File: src/rtl/sync_counter_pkg.sv
// Shared types and constants for the synchronous counter subsystem.
// State encoding and the default prescale divider.
package sync_counter_pkg;

    typedef enum logic [1:0] {
        IDLE  = 2'b00,
        RUN   = 2'b01,
        PAUSE = 2'b10,
        DONE  = 2'b11
    } state_t;

    localparam int PRESCALE_DEF = 4;

endpackage

File: src/rtl/sync_counter_ctrl_prescaler.sv
// Advance divider for sync_counter_ctrl.
// tick is high on enabled cycles where the divider sits at PRESCALE-1.
module scc_prescaler
    import sync_counter_pkg::*;
#(
    parameter int PRESCALE = PRESCALE_DEF
) (
    input  logic clk,
    input  logic rst,
    input  logic en,
    input  logic clear,
    output logic tick
);

    localparam int PW = (PRESCALE > 2) ? $clog2(PRESCALE) : 1;
    localparam logic [PW-1:0] LAST = PW'(PRESCALE - 1);

    logic [PW-1:0] cnt;

    assign tick = en && (cnt == LAST);

    // divider: restarts on clear, wraps after the tick cycle
    always_ff @(posedge clk) begin
        if (rst || clear) begin
            cnt <= '0;
        end else if (en) begin
            cnt <= tick ? '0 : cnt + 1'b1;
        end
    end

endmodule

File: src/rtl/sync_counter_ctrl.sv
// Counter register and start/pause/load/clear sequencer.
// Optional advance prescaler enabled by defining SCC_PRESCALE_EN.
module sync_counter_ctrl
    import sync_counter_pkg::*;
#(
    parameter int WIDTH    = 8,
    parameter int PRESCALE = PRESCALE_DEF
) (
    input  logic             clk,
    input  logic             rst,
    input  logic             clr,
    input  logic             start,
    input  logic             stop,
    input  logic             load,
    input  logic [WIDTH-1:0] load_val,
    input  logic [WIDTH-1:0] limit,
    input  logic             oneshot,
    output logic [WIDTH-1:0] count,
    output logic             busy,
    output logic             tc,
    output logic             done
);

    state_t           state;
    state_t           state_n;
    logic [WIDTH-1:0] limit_q;
    logic             mode_q;
    logic [WIDTH-1:0] count_n;
    logic [WIDTH-1:0] limit_n;
    logic             mode_n;
    logic             tc_n;
    logic             adv;
    logic             hit;

    assign hit = (count == limit_q);

`ifdef SCC_PRESCALE_EN
    logic tick;
    logic pre_en;
    logic pre_clr;

    // stop/load/clr cycles never count toward the next advance
    assign pre_en  = (state == RUN) && !clr && !load && !stop;
    assign pre_clr = clr || load ||
                     (start && (state == IDLE || state == DONE));

    scc_prescaler #(
        .PRESCALE (PRESCALE)
    ) u_prescaler (
        .clk   (clk),
        .rst   (rst),
        .en    (pre_en),
        .clear (pre_clr),
        .tick  (tick)
    );

    assign adv = tick;
`else
    assign adv = 1'b1;
`endif

    // state and registered outputs
    always_ff @(posedge clk) begin
        if (rst) begin
            state   <= IDLE;
            count   <= '0;
            limit_q <= '0;
            mode_q  <= 1'b0;
            busy    <= 1'b0;
            tc      <= 1'b0;
            done    <= 1'b0;
        end else begin
            state   <= state_n;
            count   <= count_n;
            limit_q <= limit_n;
            mode_q  <= mode_n;
            busy    <= (state_n == RUN) || (state_n == PAUSE);
            tc      <= tc_n;
            done    <= (state_n == DONE);
        end
    end

    // next-state decode: clr > load > stop > start
    always_comb begin
        state_n = state;
        if (clr) begin
            state_n = IDLE;
        end else begin
            unique case (state)
                IDLE: begin
                    if (start) state_n = RUN;
                end
                RUN: begin
                    if (load) state_n = RUN;
                    else if (stop) state_n = PAUSE;
                    else if (adv && hit && mode_q) state_n = DONE;
                end
                PAUSE: begin
                    if (!load && start) state_n = RUN;
                end
                DONE: begin
                    if (load) state_n = IDLE;
                    else if (start) state_n = RUN;
                end
                default: state_n = IDLE;
            endcase
        end
    end

    // count, sampled config and terminal-count pulse
    always_comb begin
        count_n = count;
        limit_n = limit_q;
        mode_n  = mode_q;
        tc_n    = 1'b0;
        if (clr) begin
            count_n = '0;
        end else begin
            unique case (state)
                IDLE: begin
                    if (load) count_n = load_val;
                    if (start) begin
                        limit_n = limit;
                        mode_n  = oneshot;
                    end
                end
                RUN: begin
                    if (load) begin
                        count_n = load_val;
                    end else if (!stop && adv) begin
                        if (!hit) begin
                            count_n = count + 1'b1;
                        end else begin
                            tc_n = 1'b1;
                            if (!mode_q) count_n = '0;
                        end
                    end
                end
                PAUSE: begin
                    if (load) count_n = load_val;
                end
                DONE: begin
                    if (load) begin
                        count_n = load_val;
                    end else if (start) begin
                        count_n = '0;
                        limit_n = limit;
                        mode_n  = oneshot;
                    end
                end
                default: count_n = '0;
            endcase
        end
    end

endmodule

File: config.mk
export PLATFORM = asap7
export DESIGN_NAME = sync_counter_ctrl
export DESIGN_NICKNAME = d
export VERILOG_FILES = /design/src/rtl/sync_counter_pkg.sv /design/src/rtl/sync_counter_ctrl_prescaler.sv /design/src/rtl/sync_counter_ctrl.sv
export SDC_FILE = /design/constraint.sdc
export NUM_CORES = 1
export LEC_CHECK = 0
export ABC_AREA = 1
export BUFFER_PORTS_ARGS = -buffer_cell BUFx4_ASAP7_75t_R
export CORE_ASPECT_RATIO = 1.1
export CORE_MARGIN = 1
export CORE_UTILIZATION = 25
export CORNER = TC
export DETAILED_ROUTE_END_ITERATION = 8
export HOLD_SLACK_MARGIN = 10.0
export PLACE_DENSITY = 0.51
export SLEW_MARGIN = 30
export SYNTH_ARGS = -nofsm -noshare
export SYNTH_HDL_FRONTEND = slang
export SYNTH_HIERARCHICAL = 1
export SYNTH_MINIMUM_KEEP_SIZE = 0
export SYNTH_SLANG_ARGS = --single-unit
File: constraint.sdc
# times in ps, capacitances in fF
create_clock -name clk -period 300 [get_ports clk]
set_clock_uncertainty 20 [all_clocks]
set_input_delay 15 -clock clk [delete_from_list [all_inputs] [get_ports clk]]
set_output_delay 15 -clock clk [all_outputs]
set_load 3 [all_outputs]
Word-level counts from Yosys, hierarchy flattened
Index checks and enable logic that the tools add are counted.

word-level totals
  bits in registers = 22
  output and inout port bits = 11
  logic and storage cells = 56

operators by class
  $add $sub $neg = 1
  equality and inequality tests = 12
  multiplexer cells = 23
  bitwise gates (word level) = 2
  reductions and logical operators = 11

operators with widths
  cell                                                                   count
  8-bit two-way mux                                                      9
  8-bit case mux with 3 select lines                                     1
  8-bit case mux with 2 select lines                                     1
  2-bit two-way mux                                                      7
  8-bit by 1-bit adder with 8-bit output, second input constant          1
  2-bit equality test, second input constant                             4
  8-bit equality test                                                    1
  2-bit case mux with 4 select lines                                     1
  3-bit != test, second input constant                                   2
  5-bit OR reduction                                                     1
  2-bit by 1-bit equality test with 1-bit output, second input constant  2
  4-bit != test, second input constant                                   1
  4-bit AND reduction                                                    1
  2-bit OR reduction                                                     2
  1-bit two-way mux                                                      3
  3-bit AND reduction                                                    1
  1-bit logical AND                                                      2
  2-bit logical NOT                                                      1
  2-bit by 1-bit != test with 1-bit output, second input constant        1
  2-bit != test, second input constant                                   1
  1-bit NOT                                                              2
  1-bit case mux with 2 select lines                                     1
  2-bit nonzero test                                                     1
  1-bit logical NOT                                                      1
  1-bit logical OR                                                       1

Depth between registers and ports, before layout
Gate-level depths: netlist of run 1.

  depth after elaboration = 9
  mapped depth = 10
  gate-level depth less buffers = 9

Worst setup path after synthesis of run 1
OpenSTA, ideal clock, no wires.

  kind = register -> register
  start point = register count[1]
  end point = register count[7]
  library setup time = 20.6 ps
  data arrival time = 254.7 ps
  required time = 259.4 ps
  setup slack = 4.7 ps
  stages on the path, launching flop included = 9
  buffers on the path = 0
  cell sequence = DFFHQNx1 XOR2x1 NOR2x1 NAND2x1 NOR2x2 AOI21x1 OAI21x1 NOR3x1 NOR2x2

on the way
  longest elaborated chain between the ends = 5
  elaborated cells on any way between the ends = 8
  classes of those cells = 1 x add/sub; 2 x eq/ne; 4 x mux; 1 x reduce/logical

ends and longest elaborated chain
  item                                                                                  RTL line                                           source
  start, declared                                                                       sync_counter_ctrl.sv:18                            output logic [WIDTH-1:0] count,
  start signal, assigned                                                                sync_counter_ctrl.sv:74                            count <= count_n;
  8-bit by 1-bit adder with 8-bit output / 8-bit equality test (equally long branches)  sync_counter_ctrl.sv:132, sync_counter_ctrl.sv:35
  8-bit two-way mux                                                                     sync_counter_ctrl.sv:131                           if (!hit) begin
  8-bit two-way mux                                                                     sync_counter_ctrl.sv:130                           end else if (!stop && adv) begin
  8-bit two-way mux                                                                     sync_counter_ctrl.sv:128                           if (load) begin
  8-bit case mux with 3 select lines                                                    sync_counter_ctrl.sv:119                           unique case (state)

Several ways; a longest one is shown, not always the timed one. The select of a mux whose other input is x is not followed.
A chain may end at the register's enable or synchronous reset.

Worst setup path after layout of run 1
  start point = register limit_q[0]
  end point = register count[2]

on the way
  longest elaborated chain between the ends = 5
  elaborated cells on any way between the ends = 7
  classes of those cells = 2 x eq/ne; 4 x mux; 1 x reduce/logical

ends and longest elaborated chain
  item                                RTL line                  source
  start, declared                     sync_counter_ctrl.sv:26   logic [WIDTH-1:0] limit_q;
  start signal, assigned              sync_counter_ctrl.sv:75   limit_q <= limit_n;
  8-bit equality test (*)             sync_counter_ctrl.sv:35   assign hit = (count == limit_q);
  8-bit two-way mux                   sync_counter_ctrl.sv:131
  8-bit two-way mux                   sync_counter_ctrl.sv:130
  8-bit two-way mux                   sync_counter_ctrl.sv:128
  8-bit case mux with 3 select lines  sync_counter_ctrl.sv:119

Every way passes the cells marked *; elsewhere a longest branch is shown, timed or not. The select of a mux whose other input is x is not followed.

==> qor.csv, run 1 <==
stage;metric;value;unit
status;status;finished, final reports clean;
clock_network;cts_tree;built;
global_routing;grt.overflow.total;0;
routing;drt-total-wl;467;um
clock_network;cts-root-buf;BUFx2;
sta;fin_crit;286;ps
worst_setup_path;r2r-end;count[2];
placed_design;hpwlAfterDp;381;um
synth;synth_simple_gate_area_share;29.1;%
routing;via_per_inst;4.89;
floorplanning;row_count;37;
power_and_ir_drop;leakage;0.0314;uW
synth;synth_comb_area_leader;simple AND/OR/NAND/NOR gates;
placed_design;dp.cells;312;
global_routing;grt_first_pass_wirelength;784;um
floorplanning;top_level_ports;34;
global_routing;grt_start_max_net_pins;19;
sta;setup_violations;0;
routing;firstDrtPassIters;2;
clock_network;htreeDepth;1;
synth;synthFlopType;DFFHQNx1;
worst_setup_path;cp-start-kind;flip-flop;
synth;postSynthCellCount;200;
sta;relSlewSlack;74.4;%
global_routing;grt_use_total;4.42;%
final_layout;fill_cells;507;
floorplanning;die_h;12.2;um
routing;wl_per_cell;1.26;um
sta;fin_crit_sh;95.3;%
power_and_ir_drop;p_per_area;6360;nW/um2
final_layout;n_antenna_cell;0;
placed_design;post_dp_cell_area;29.7;um2
worst_setup_path;cp_max_fo;5;
min_path;hold_class;input pin to flip-flop;
final_layout;syn_to_final_growth;43.7;%
routing;wl_m4;26;um
synth;synth-xor-area-share;15.2;%
final_layout;layout-drive-gt1-share;47.0;%
floorplanning;dieArea;138;um2
floorplanning;initial_utilization;25.8;%
sta;holdWs;9.62;ps
synth;syn_area;23.8;um2
final_layout;multi_input_area;15.2;um2
routing;routed-via-count;1820;
synth;ys_top_cells_by_area;DFFHQNx1 (27%), NAND2x1 (11%), NOR2x1 (9.9%), AOI21x1 (6.4%), INVx1 (5.5%);
synth;synthArstFlopShare;0;%
min_path;hold_depth;4;
worst_setup_path;rr_worst_depth;9;
synth;yosysMostFrequentCell;INVx1;
synth;synth_fa_ha_area_share;0;%
power_and_ir_drop;power;218;uW
min_path;worstHoldStart;rst;
worst_setup_path;cp-end-kind;flip-flop;
placed_design;gp_congestion;0.511;
final_layout;nets;322;
synth;yosysTopAreaCell;DFFHQNx1;
placed_design;port_buffers;33;
final_layout;seqCellArea;6.42;um2
clock_network;clkSlewWorstSetupHoldPaths;44;ps
synth;yosys_warnings;32;
synth;synthTopCellsByCount;INVx1 (30), NAND2x1 (29), NOR2x1 (27);
sta;tightest_slew;81.8;ps
final_layout;design_area;34.2;um2
global_routing;grt_pass1_vias;1868;
routing;drcViolationCount;0;
synth;syn_nets;223;
synth;synth_cell_types;25;
synth;synth_compound_area_share;19.5;%
min_path;hold_path_end;done;
routing;wl_m2;178;um
worst_setup_path;r2r_start;limit_q[0];
routing;ant_nets;0;
synth;ys_seq_elements;22;
final_layout;fin_cells;372;
synth;synth.avg_cell_area;0.119;um2
sta;worst_slack;14.2;ps
clock_network;cts_sinks;22;
placed_design;dp_slack;6.83;ps
worst_setup_path;rrSetupSlack;14;ps
clock_network;cts-buffers-inserted;3;
synth;synth_top_area_share;26.9;%
clock_network;clk_latency;51;ps
worst_setup_path;critPathKind;flip-flop to flip-flop;
routing;drt_iter0_drc;20;
synth;yosysSeqAreaShare;26.9;%
clock_network;clock_path_buffers;2;
floorplanning;die_x;11.3;um
worst_setup_path;cp.required;315;ps
power_and_ir_drop;ir_drop;1780;uV
sta;fmax;3500;MHz
sta;slew_viol_final;0;
floorplanning;fp.coreArea;92.2;um2
worst_setup_path;crit_arrival;301;ps
sta;hold_viol_final;0;
routing;wl_m3;241;um
job;max_cap_violations;0;
-- flip-flops by register name (all words and copies together) (netlist names) --
name and cells:
busy 1, count 8, done 1, limit_q 8
mode_q 1, state 2, tc 1
-- metal layers --
metal  GRT usage (%)  up-vias  share of wire (%)
M7                 0        -                  0
M6                 0        0                  0
M5              1.68        0                4.5
M4              1.19       26                5.6
M3              9.27       58                 52
M2              9.36      933                 38
M1                 -      803                  -
-- per-stage QoR --
| step | TNS [ps] | util [%] |
|---|---|---|
| after floorplan | 0 | - |
| after CTS | 0 | 36.1 |
| after detailed placement | 0 | 32.2 |
| after global placement | 0 | 32.2 |
| after global routing | -0.648 | 37.1 |
| final | 0 | 37.1 |
-- critical path, stage by stage (launching register included) --
cell and delay (ps):
DFFHQNx1 71, BUFx3 27, XNOR2x1 20, NAND2x1 14, NOR2x1 17, AO21x1 30
BUFx3 28, OAI22x1 16, NAND2x1 13, AOI21x1 13
-- layout by cell type, fill, tap and decap left out, drive strengths merged --
cell type and instances:
AND2 9, AND3 3, AND4 2, AO21 12, AOI21 13, BUF 104, DFFHQN 22, INV 32
NAND2 29, NOR2 30, NOR3 1, OA21 3, OA211 2, OAI21 7, OAI22 5, OR2 1
OR3 1, XNOR2 9, XOR2 13
-- where the power goes --
group / switching, uW / internal [uW]
Sequential: 4.05 / 90.8
Clock: 29.8 / 11.8
Combinational: 37.2 / 43.9
-- final cells by class --
cell class              instances  share of cell area, %
inverters                      31                   4.05
repair buffers                101                   25.6
clock inverters                 1                  0.213
multi-input cells             140                   44.4
well taps                      74                   6.31
clock buffers                   3                  0.639
flip-flops and latches         22                   18.7
-- worst max-delay path by stage --
stage / start / endpoint
6_report: limit_q[0] / count[2]
5_1_grt: limit_q[0] / count[2]
3_3_place_gp: count[1] / count[6]
4_1_cts: limit_q[2] / count[3]
3_5_place_dp: count[1] / count[6]
2_1_floorplan: count[1] / count[7]
-- what timing repair did --
action                     4_1_cts  5_1_grt
setup endpoints to repair        0        7
setup buffers                    0       10
hold buffers                    46        0
hold endpoints to repair        22        0
resized for setup                0        1
-- kinds of logic (layout without fill, tap and decap cells) --
group	count (synthesis)	count (layout)
AOI/OAI and AO/OA	42	42
xor gates and xnor gates	22	22
and+or+nand+nor	76	76
DFF	22	22
buffers and inverters	38	136
(Power assumes the default switching activity.)
==> run 2, diff against run 1 <==
==> constraint.sdc (replaced) <==
# times in ps, capacitances in fF
create_clock -name clk -period 260 [get_ports clk]
set_clock_uncertainty 20 [all_clocks]
set_input_delay 13 -clock clk [delete_from_list [all_inputs] [get_ports clk]]
set_output_delay 13 -clock clk [all_outputs]
set_load 3 [all_outputs]
==> qor.csv, run 2 (same netlist as run 1, synthesis figures left out) <==
stage;metric;value;unit;change
status;status;finished with violations;;
status;failed_checks;negative setup slack;;
global_routing;grt_first_pass_wirelength;842;um;+7.4%
clock_network;cts_tree;built;;
routing;drt_iter0_drc;18;;-10%
worst_setup_path;cp-start-kind;flip-flop;;
final_layout;final_common_cell;BUFx2;;
final_layout;mostFrequentLayoutCells;BUFx2 (47), BUFx3 (35), BUFx4 (33);;
final_layout;layout-drive-gt1-share;54.4;%;+7.5 points
routing;wl_per_cell;1.22;um;-2.8%
clock_network;clkSlewWorstSetupHoldPaths;43;ps;about the same
global_routing;grt_start_max_net_pins;14;;-5
sta;tightest_slew;62.7;ps;-19.2 ps
placed_design;dp.cells;334;;+7.1%
sta;worst_slack;-25.8;ps;-39.9 ps
routing;via_per_inst;4.85;;-0.79%
final_layout;final_util;39.8;%;+2.7 points
worst_setup_path;cp_max_fo;3;;-2
power_and_ir_drop;ir_drop;1600;uV;-10%
global_routing;grt_pass1_vias;1980;;+6.0%
global_routing;grt_use_total;4.65;%;+0.23 points
routing;firstDrtPassIters;3;;+1
final_layout;seqCellArea;6.46;um2;+0.68%
sta;rsz0062_at_grt;yes;;
sta;relSlewSlack;80.4;%;+6.0 points
clock_network;cts_sinks;22;;unchanged
placed_design;port_buffers;33;;unchanged
placed_design;dp_slack;-28.0;ps;-34.9 ps
final_layout;multi_input_area;15.7;um2;+3.5%
sta;fin_crit_sh;110;%;+15 points
sta;holdWs;9.72;ps;+0.100 ps
sta;setup_violations;10;;+10
routing;drcViolationCount;0;;unchanged
worst_setup_path;crit_arrival;304;ps;+3 ps
floorplanning;row_count;37;;unchanged
clock_network;htreeDepth;1;;unchanged
clock_network;cts-buffers-inserted;3;;unchanged
worst_setup_path;rrSetupSlack;-26;ps;-40 ps
worst_setup_path;critPathKind;flip-flop to flip-flop;;
final_layout;fin_cells;390;;+4.8%
min_path;hold_path_end;count[1];;
worst_setup_path;r2r-end;count[7];;
clock_network;clock_path_buffers;2;;unchanged
placed_design;hpwlAfterDp;394;um;+3.2%
min_path;hold_class;input pin to flip-flop;;
floorplanning;fp.coreArea;92.2;um2;unchanged
final_layout;nets;340;;+5.6%
routing;drt-total-wl;476;um;+1.9%
power_and_ir_drop;p_per_area;7070;nW/um2;+11%
floorplanning;die_h;12.2;um;unchanged
final_layout;top_regs;count: 8 flops, limit_q: 8 flops, state: 2 flops;;
final_layout;fill_cells;516;;+1.8%
sta;fin_crit;286;ps;-0.0825 ps
floorplanning;die_x;11.3;um;unchanged
worst_setup_path;r2r_start;count[1];;
power_and_ir_drop;leakage;0.0361;uW;+15%
global_routing;grt.overflow.total;0;;unchanged
floorplanning;top_level_ports;34;;unchanged
routing;routed-via-count;1893;;+4.0%
job;max_cap_violations;0;;unchanged
min_path;hold_depth;5;;+1
clock_network;clk_latency;50;ps;about the same
floorplanning;dieArea;138;um2;unchanged
final_layout;n_antenna_cell;0;;unchanged
min_path;worstHoldStart;clr;;
worst_setup_path;cp-end-kind;flip-flop;;
placed_design;gp_congestion;0.526;;+2.9%
sta;fmax;3500;MHz;about the same
sta;hold_viol_final;0;;unchanged
worst_setup_path;cp.required;278;ps;-37 ps
routing;ant_nets;0;;unchanged
final_layout;syn_to_final_growth;54.3;%;
clock_network;cts-root-buf;BUFx2;;
sta;slew_viol_final;0;;unchanged
floorplanning;initial_utilization;25.8;%;unchanged
worst_setup_path;rr_worst_depth;11;;+2
run 2: cell count changes in the layout (fill, tap and decap cells not counted), moves of 3 or more:
cell	before	now
DFFHQNx1	22	19
NAND2x2	0	7
NAND2x1	29	22
BUFx3	20	35
DFFHQNx2	0	3
BUFx6f	2	7
run 2: metrics by stage:
stage               setup TNS, ps  cell area [um2]  power (uW)
floorplan                    -249             24.2         176
global placement             -230             32.0         204
detailed placement           -238             32.0         203
CTS                          -237             36.6         263
global route                 -302             36.7         270
finish                       -196             36.7         259
run 2: what timing repair did:
action	in CTS	in global routing
endpoints found under the setup margin	11	16
endpoints found under the hold margin	22	0
hold buffers	44	0
gates resized for setup	10	0
pin swaps	22	15
setup buffers	6	2
run 2: how the worst max path moves through the flow:
stage	startpoint	end	slack (ps)	cells past startpoint
6_report	count[1]	count[7]	-26	11
5_1_grt	count[1]	count[7]	-38	11
4_1_cts	count[1]	count[7]	-30	11
3_5_place_dp	count[0]	count[0]	-28	9
3_3_place_gp	count[1]	count[6]	-31	10
2_1_floorplan	count[1]	count[7]	-33	8
run 2: where the power goes:
part / switching [uW] / internal [uW] / leakage, uW
combinational: 45.4 / 56.7 / 0.0308
clock: 33.4 / 13.7 / 0.000281
sequential: 5.35 / 105 / 0.00505
run 2: area by class of cell:
class / instances / area share, %
Clock buffer: 3 / 0.595
Clock inverter: 1 / 0.198
Inverter: 31 / 3.85
Multi-Input combinational cell: 140 / 42.9
Sequential cell: 22 / 17.6
Tap cell: 74 / 5.88
Timing Repair Buffer: 119 / 29.0
run 2: critical path: stages, from the launching register on:
cell and delay [ps]:
DFFHQNx2 79, BUFx6f 26, NOR2x2 12, NAND2x2 12, NOR2x1 16, NAND2x1 18, BUFx6f 22, NOR2x2 9
NAND2x1 9, AOI21x1 16, NOR3x1 21, NOR2x2 11
run 2: per-layer routing:
| layer | global-route usage [%] | wire length [um] |
|---|---|---|
| M2 | 10.5 | 197 |
| M3 | 9.54 | 235 |
| M4 | 1.43 | 25 |
| M5 | 1.17 | 17 |
| M6 | 0 | 0 |
| M7 | 0 | 0 |
==> run 3, diff against run 2 <==
--- a/config.mk
+++ b/config.mk
@@ -14,6 +14,7 @@
 export DETAILED_ROUTE_END_ITERATION = 8
 export HOLD_SLACK_MARGIN = 10.0
 export PLACE_DENSITY = 0.51
+export REMOVE_ABC_BUFFERS = 1
 export SLEW_MARGIN = 30
 export SYNTH_ARGS = -nofsm -noshare
 export SYNTH_HDL_FRONTEND = slang
==> qor.csv, run 3 (same netlist as run 1, synthesis figures left out) <==
stage;metric;value;unit;change
status;status;finished with violations;;
status;failed_checks;negative setup slack;;
sta;slew_viol_final;0;;unchanged
clock_network;htreeDepth;1;;unchanged
job;max_cap_violations;0;;unchanged
final_layout;top_regs;count: 8 flops, limit_q: 8 flops, state: 2 flops;;
routing;maxUsedRoutingLayer;M5;;
clock_network;cts-root-buf;BUFx2;;
final_layout;nets;334;;-1.8%
worst_setup_path;critPathKind;flip-flop to flip-flop;;
sta;fin_crit;284;ps;-2.03 ps
routing;drt-total-wl;468;um;-1.7%
routing;wl_m4;30;um;+20%
routing;wl_m2;186;um;-5.6%
min_path;hold_depth;5;;unchanged
routing;routed-via-count;1868;;-1.3%
final_layout;final_common_cell;BUFx2;;
sta;hold_viol_final;0;;unchanged
worst_setup_path;rr_worst_depth;9;;-2
floorplanning;fp.coreArea;92.2;um2;unchanged
final_layout;syn_to_final_growth;50.0;%;
routing;wl_m3;236;um;+0.43%
sta;setup_tns;-205;ps;-8.65 ps
floorplanning;initial_utilization;25.8;%;unchanged
floorplanning;die_x;11.3;um;unchanged
sta;worst_slack;-23.7;ps;+2.03 ps
global_routing;grt_use_total;4.44;%;-0.21 points
clock_network;clock_path_buffers;2;;unchanged
clock_network;cts_tree;built;;
clock_network;cts-buffers-inserted;3;;unchanged
placed_design;hpwlAfterDp;388;um;-1.4%
worst_setup_path;crit_path_top_delay_cell;DFFHQNx2;;
global_routing;grt.overflow.total;0;;unchanged
global_routing;grt_first_pass_wirelength;801;um;-4.9%
final_layout;mostFrequentLayoutCells;BUFx2 (47), BUFx4 (33), INVx1 (30), BUFx3 (30), NAND2x1 (27);;
placed_design;dp.cells;332;;-0.60%
routing;drt_iter0_drc;3;;-15
final_layout;final_util;38.7;%;-1.1 points
placed_design;gp_congestion;0.525;;-0.17%
global_routing;grt_pass1_vias;1903;;-3.9%
worst_setup_path;crit_chain;XOR2x1, NOR2x1, NAND2x1, NOR2x2, AOI21x1, OAI21x1, BUFx6f, NAND2x1, AOI21x1;;
sta;holdWs;12.3;ps;+2.60 ps
routing;drcViolationCount;0;;unchanged
worst_setup_path;cp_max_fo;5;;+2
power_and_ir_drop;leakage;0.0343;uW;-5.1%
power_and_ir_drop;ir_drop;2200;uV;+37%
routing;via_per_inst;4.86;;+0.22%
sta;rsz0062_at_grt;yes;;
placed_design;post_dp_cell_area;31.6;um2;-1.3%
clock_network;clk_latency;50;ps;about the same
worst_setup_path;max_stage_delay;83;ps;+4 ps
floorplanning;die_h;12.2;um;unchanged
floorplanning;row_count;37;;unchanged
floorplanning;top_level_ports;34;;unchanged
routing;wl_per_cell;1.22;um;-0.14%
sta;relSlewSlack;77.2;%;-3.2 points
min_path;hold_class;input pin to flip-flop;;
placed_design;port_buffers;33;;unchanged
worst_setup_path;cp-start-kind;flip-flop;;
final_layout;layout-drive-gt1-share;50.0;%;-4.4 points
clock_network;clkSlewWorstSetupHoldPaths;41;ps;-2 ps
routing;firstDrtPassIters;2;;-1
sta;fin_crit_sh;109;%;-0.78 points
sta;tightest_slew;73.0;ps;+10.3 ps
worst_setup_path;crit_arrival;302;ps;-2 ps
global_routing;grt_start_max_net_pins;19;;+5
sta;setup_violations;11;;+1
worst_setup_path;cp.required;278;ps;about the same
worst_setup_path;cp-end-kind;flip-flop;;
routing;ant_nets;0;;unchanged
worst_setup_path;rrSetupSlack;-24;ps;+2 ps
floorplanning;dieArea;138;um2;unchanged
clock_network;cts_sinks;22;;unchanged
final_layout;design_area;35.7;um2;-2.8%
power_and_ir_drop;p_per_area;7200;nW/um2;+2.0%
sta;fmax;3520;MHz;+0.72%
final_layout;fin_cells;384;;-1.5%
final_layout;n_antenna_cell;0;;unchanged
[run 3: stage by stage]
| step | total power [uW] | setup slack, ps |
|---|---|---|
| after floorplan | 170 | -38.9 |
| after global routing | 268 | -32.2 |
| after detailed placement | 202 | -29.1 |
| after CTS | 260 | -22.9 |
| after global placement | 202 | -27.4 |
| final | 257 | -23.7 |
[run 3: worst max-delay path: cells and delay by family (launching register included)]
family | cells | cell delay [ps]
AO/OA/AOI/OAI | 3 | 52
XOR/XNOR | 1 | 33
buffers and inverters | 1 | 28
flip-flops | 1 | 83
AND/OR/NAND/NOR | 4 | 56
[run 3: where the power goes]
group,switching [uW],internal (uW)
clock network,32.6,13.6
registers,4.84,105
logic,45.1,56.2
total,82.5,175
[run 3: path summary, 6_finish.rpt]
path	startpoint	endpoint
worst max-delay path	count[0]	count[4]
worst min-delay path	oneshot	mode_q
worst min register to register	mode_q	mode_q
worst max register to register	count[0]	count[4]
[run 3: routing by layer]
layer,vias up,global-route usage [%]
M3,53,9.54
M7,-,0
M4,18,1.84
M6,0,0
M2,968,9.20
M5,0,0.929
M1,829,-
[run 3: what timing repair did]
action	in CTS	in global routing
pin swaps	9	4
gates cloned	0	0
hold buffers	44	0
endpoints found under the hold margin	22	0
setup endpoints to repair	18	11
gates resized for setup	1	3
setup buffers	4	0
[run 3: cell type report]
cell class / instances / area, um2
fill: 501 / 56.5
multi-input combinational: 140 / 15.4
timing repair buffer: 113 / 10.1
sequential: 22 / 6.43
tap: 74 / 2.16
inverter: 31 / 1.37
clock buffer: 3 / 0.219
clock inverter: 1 / 0.0729
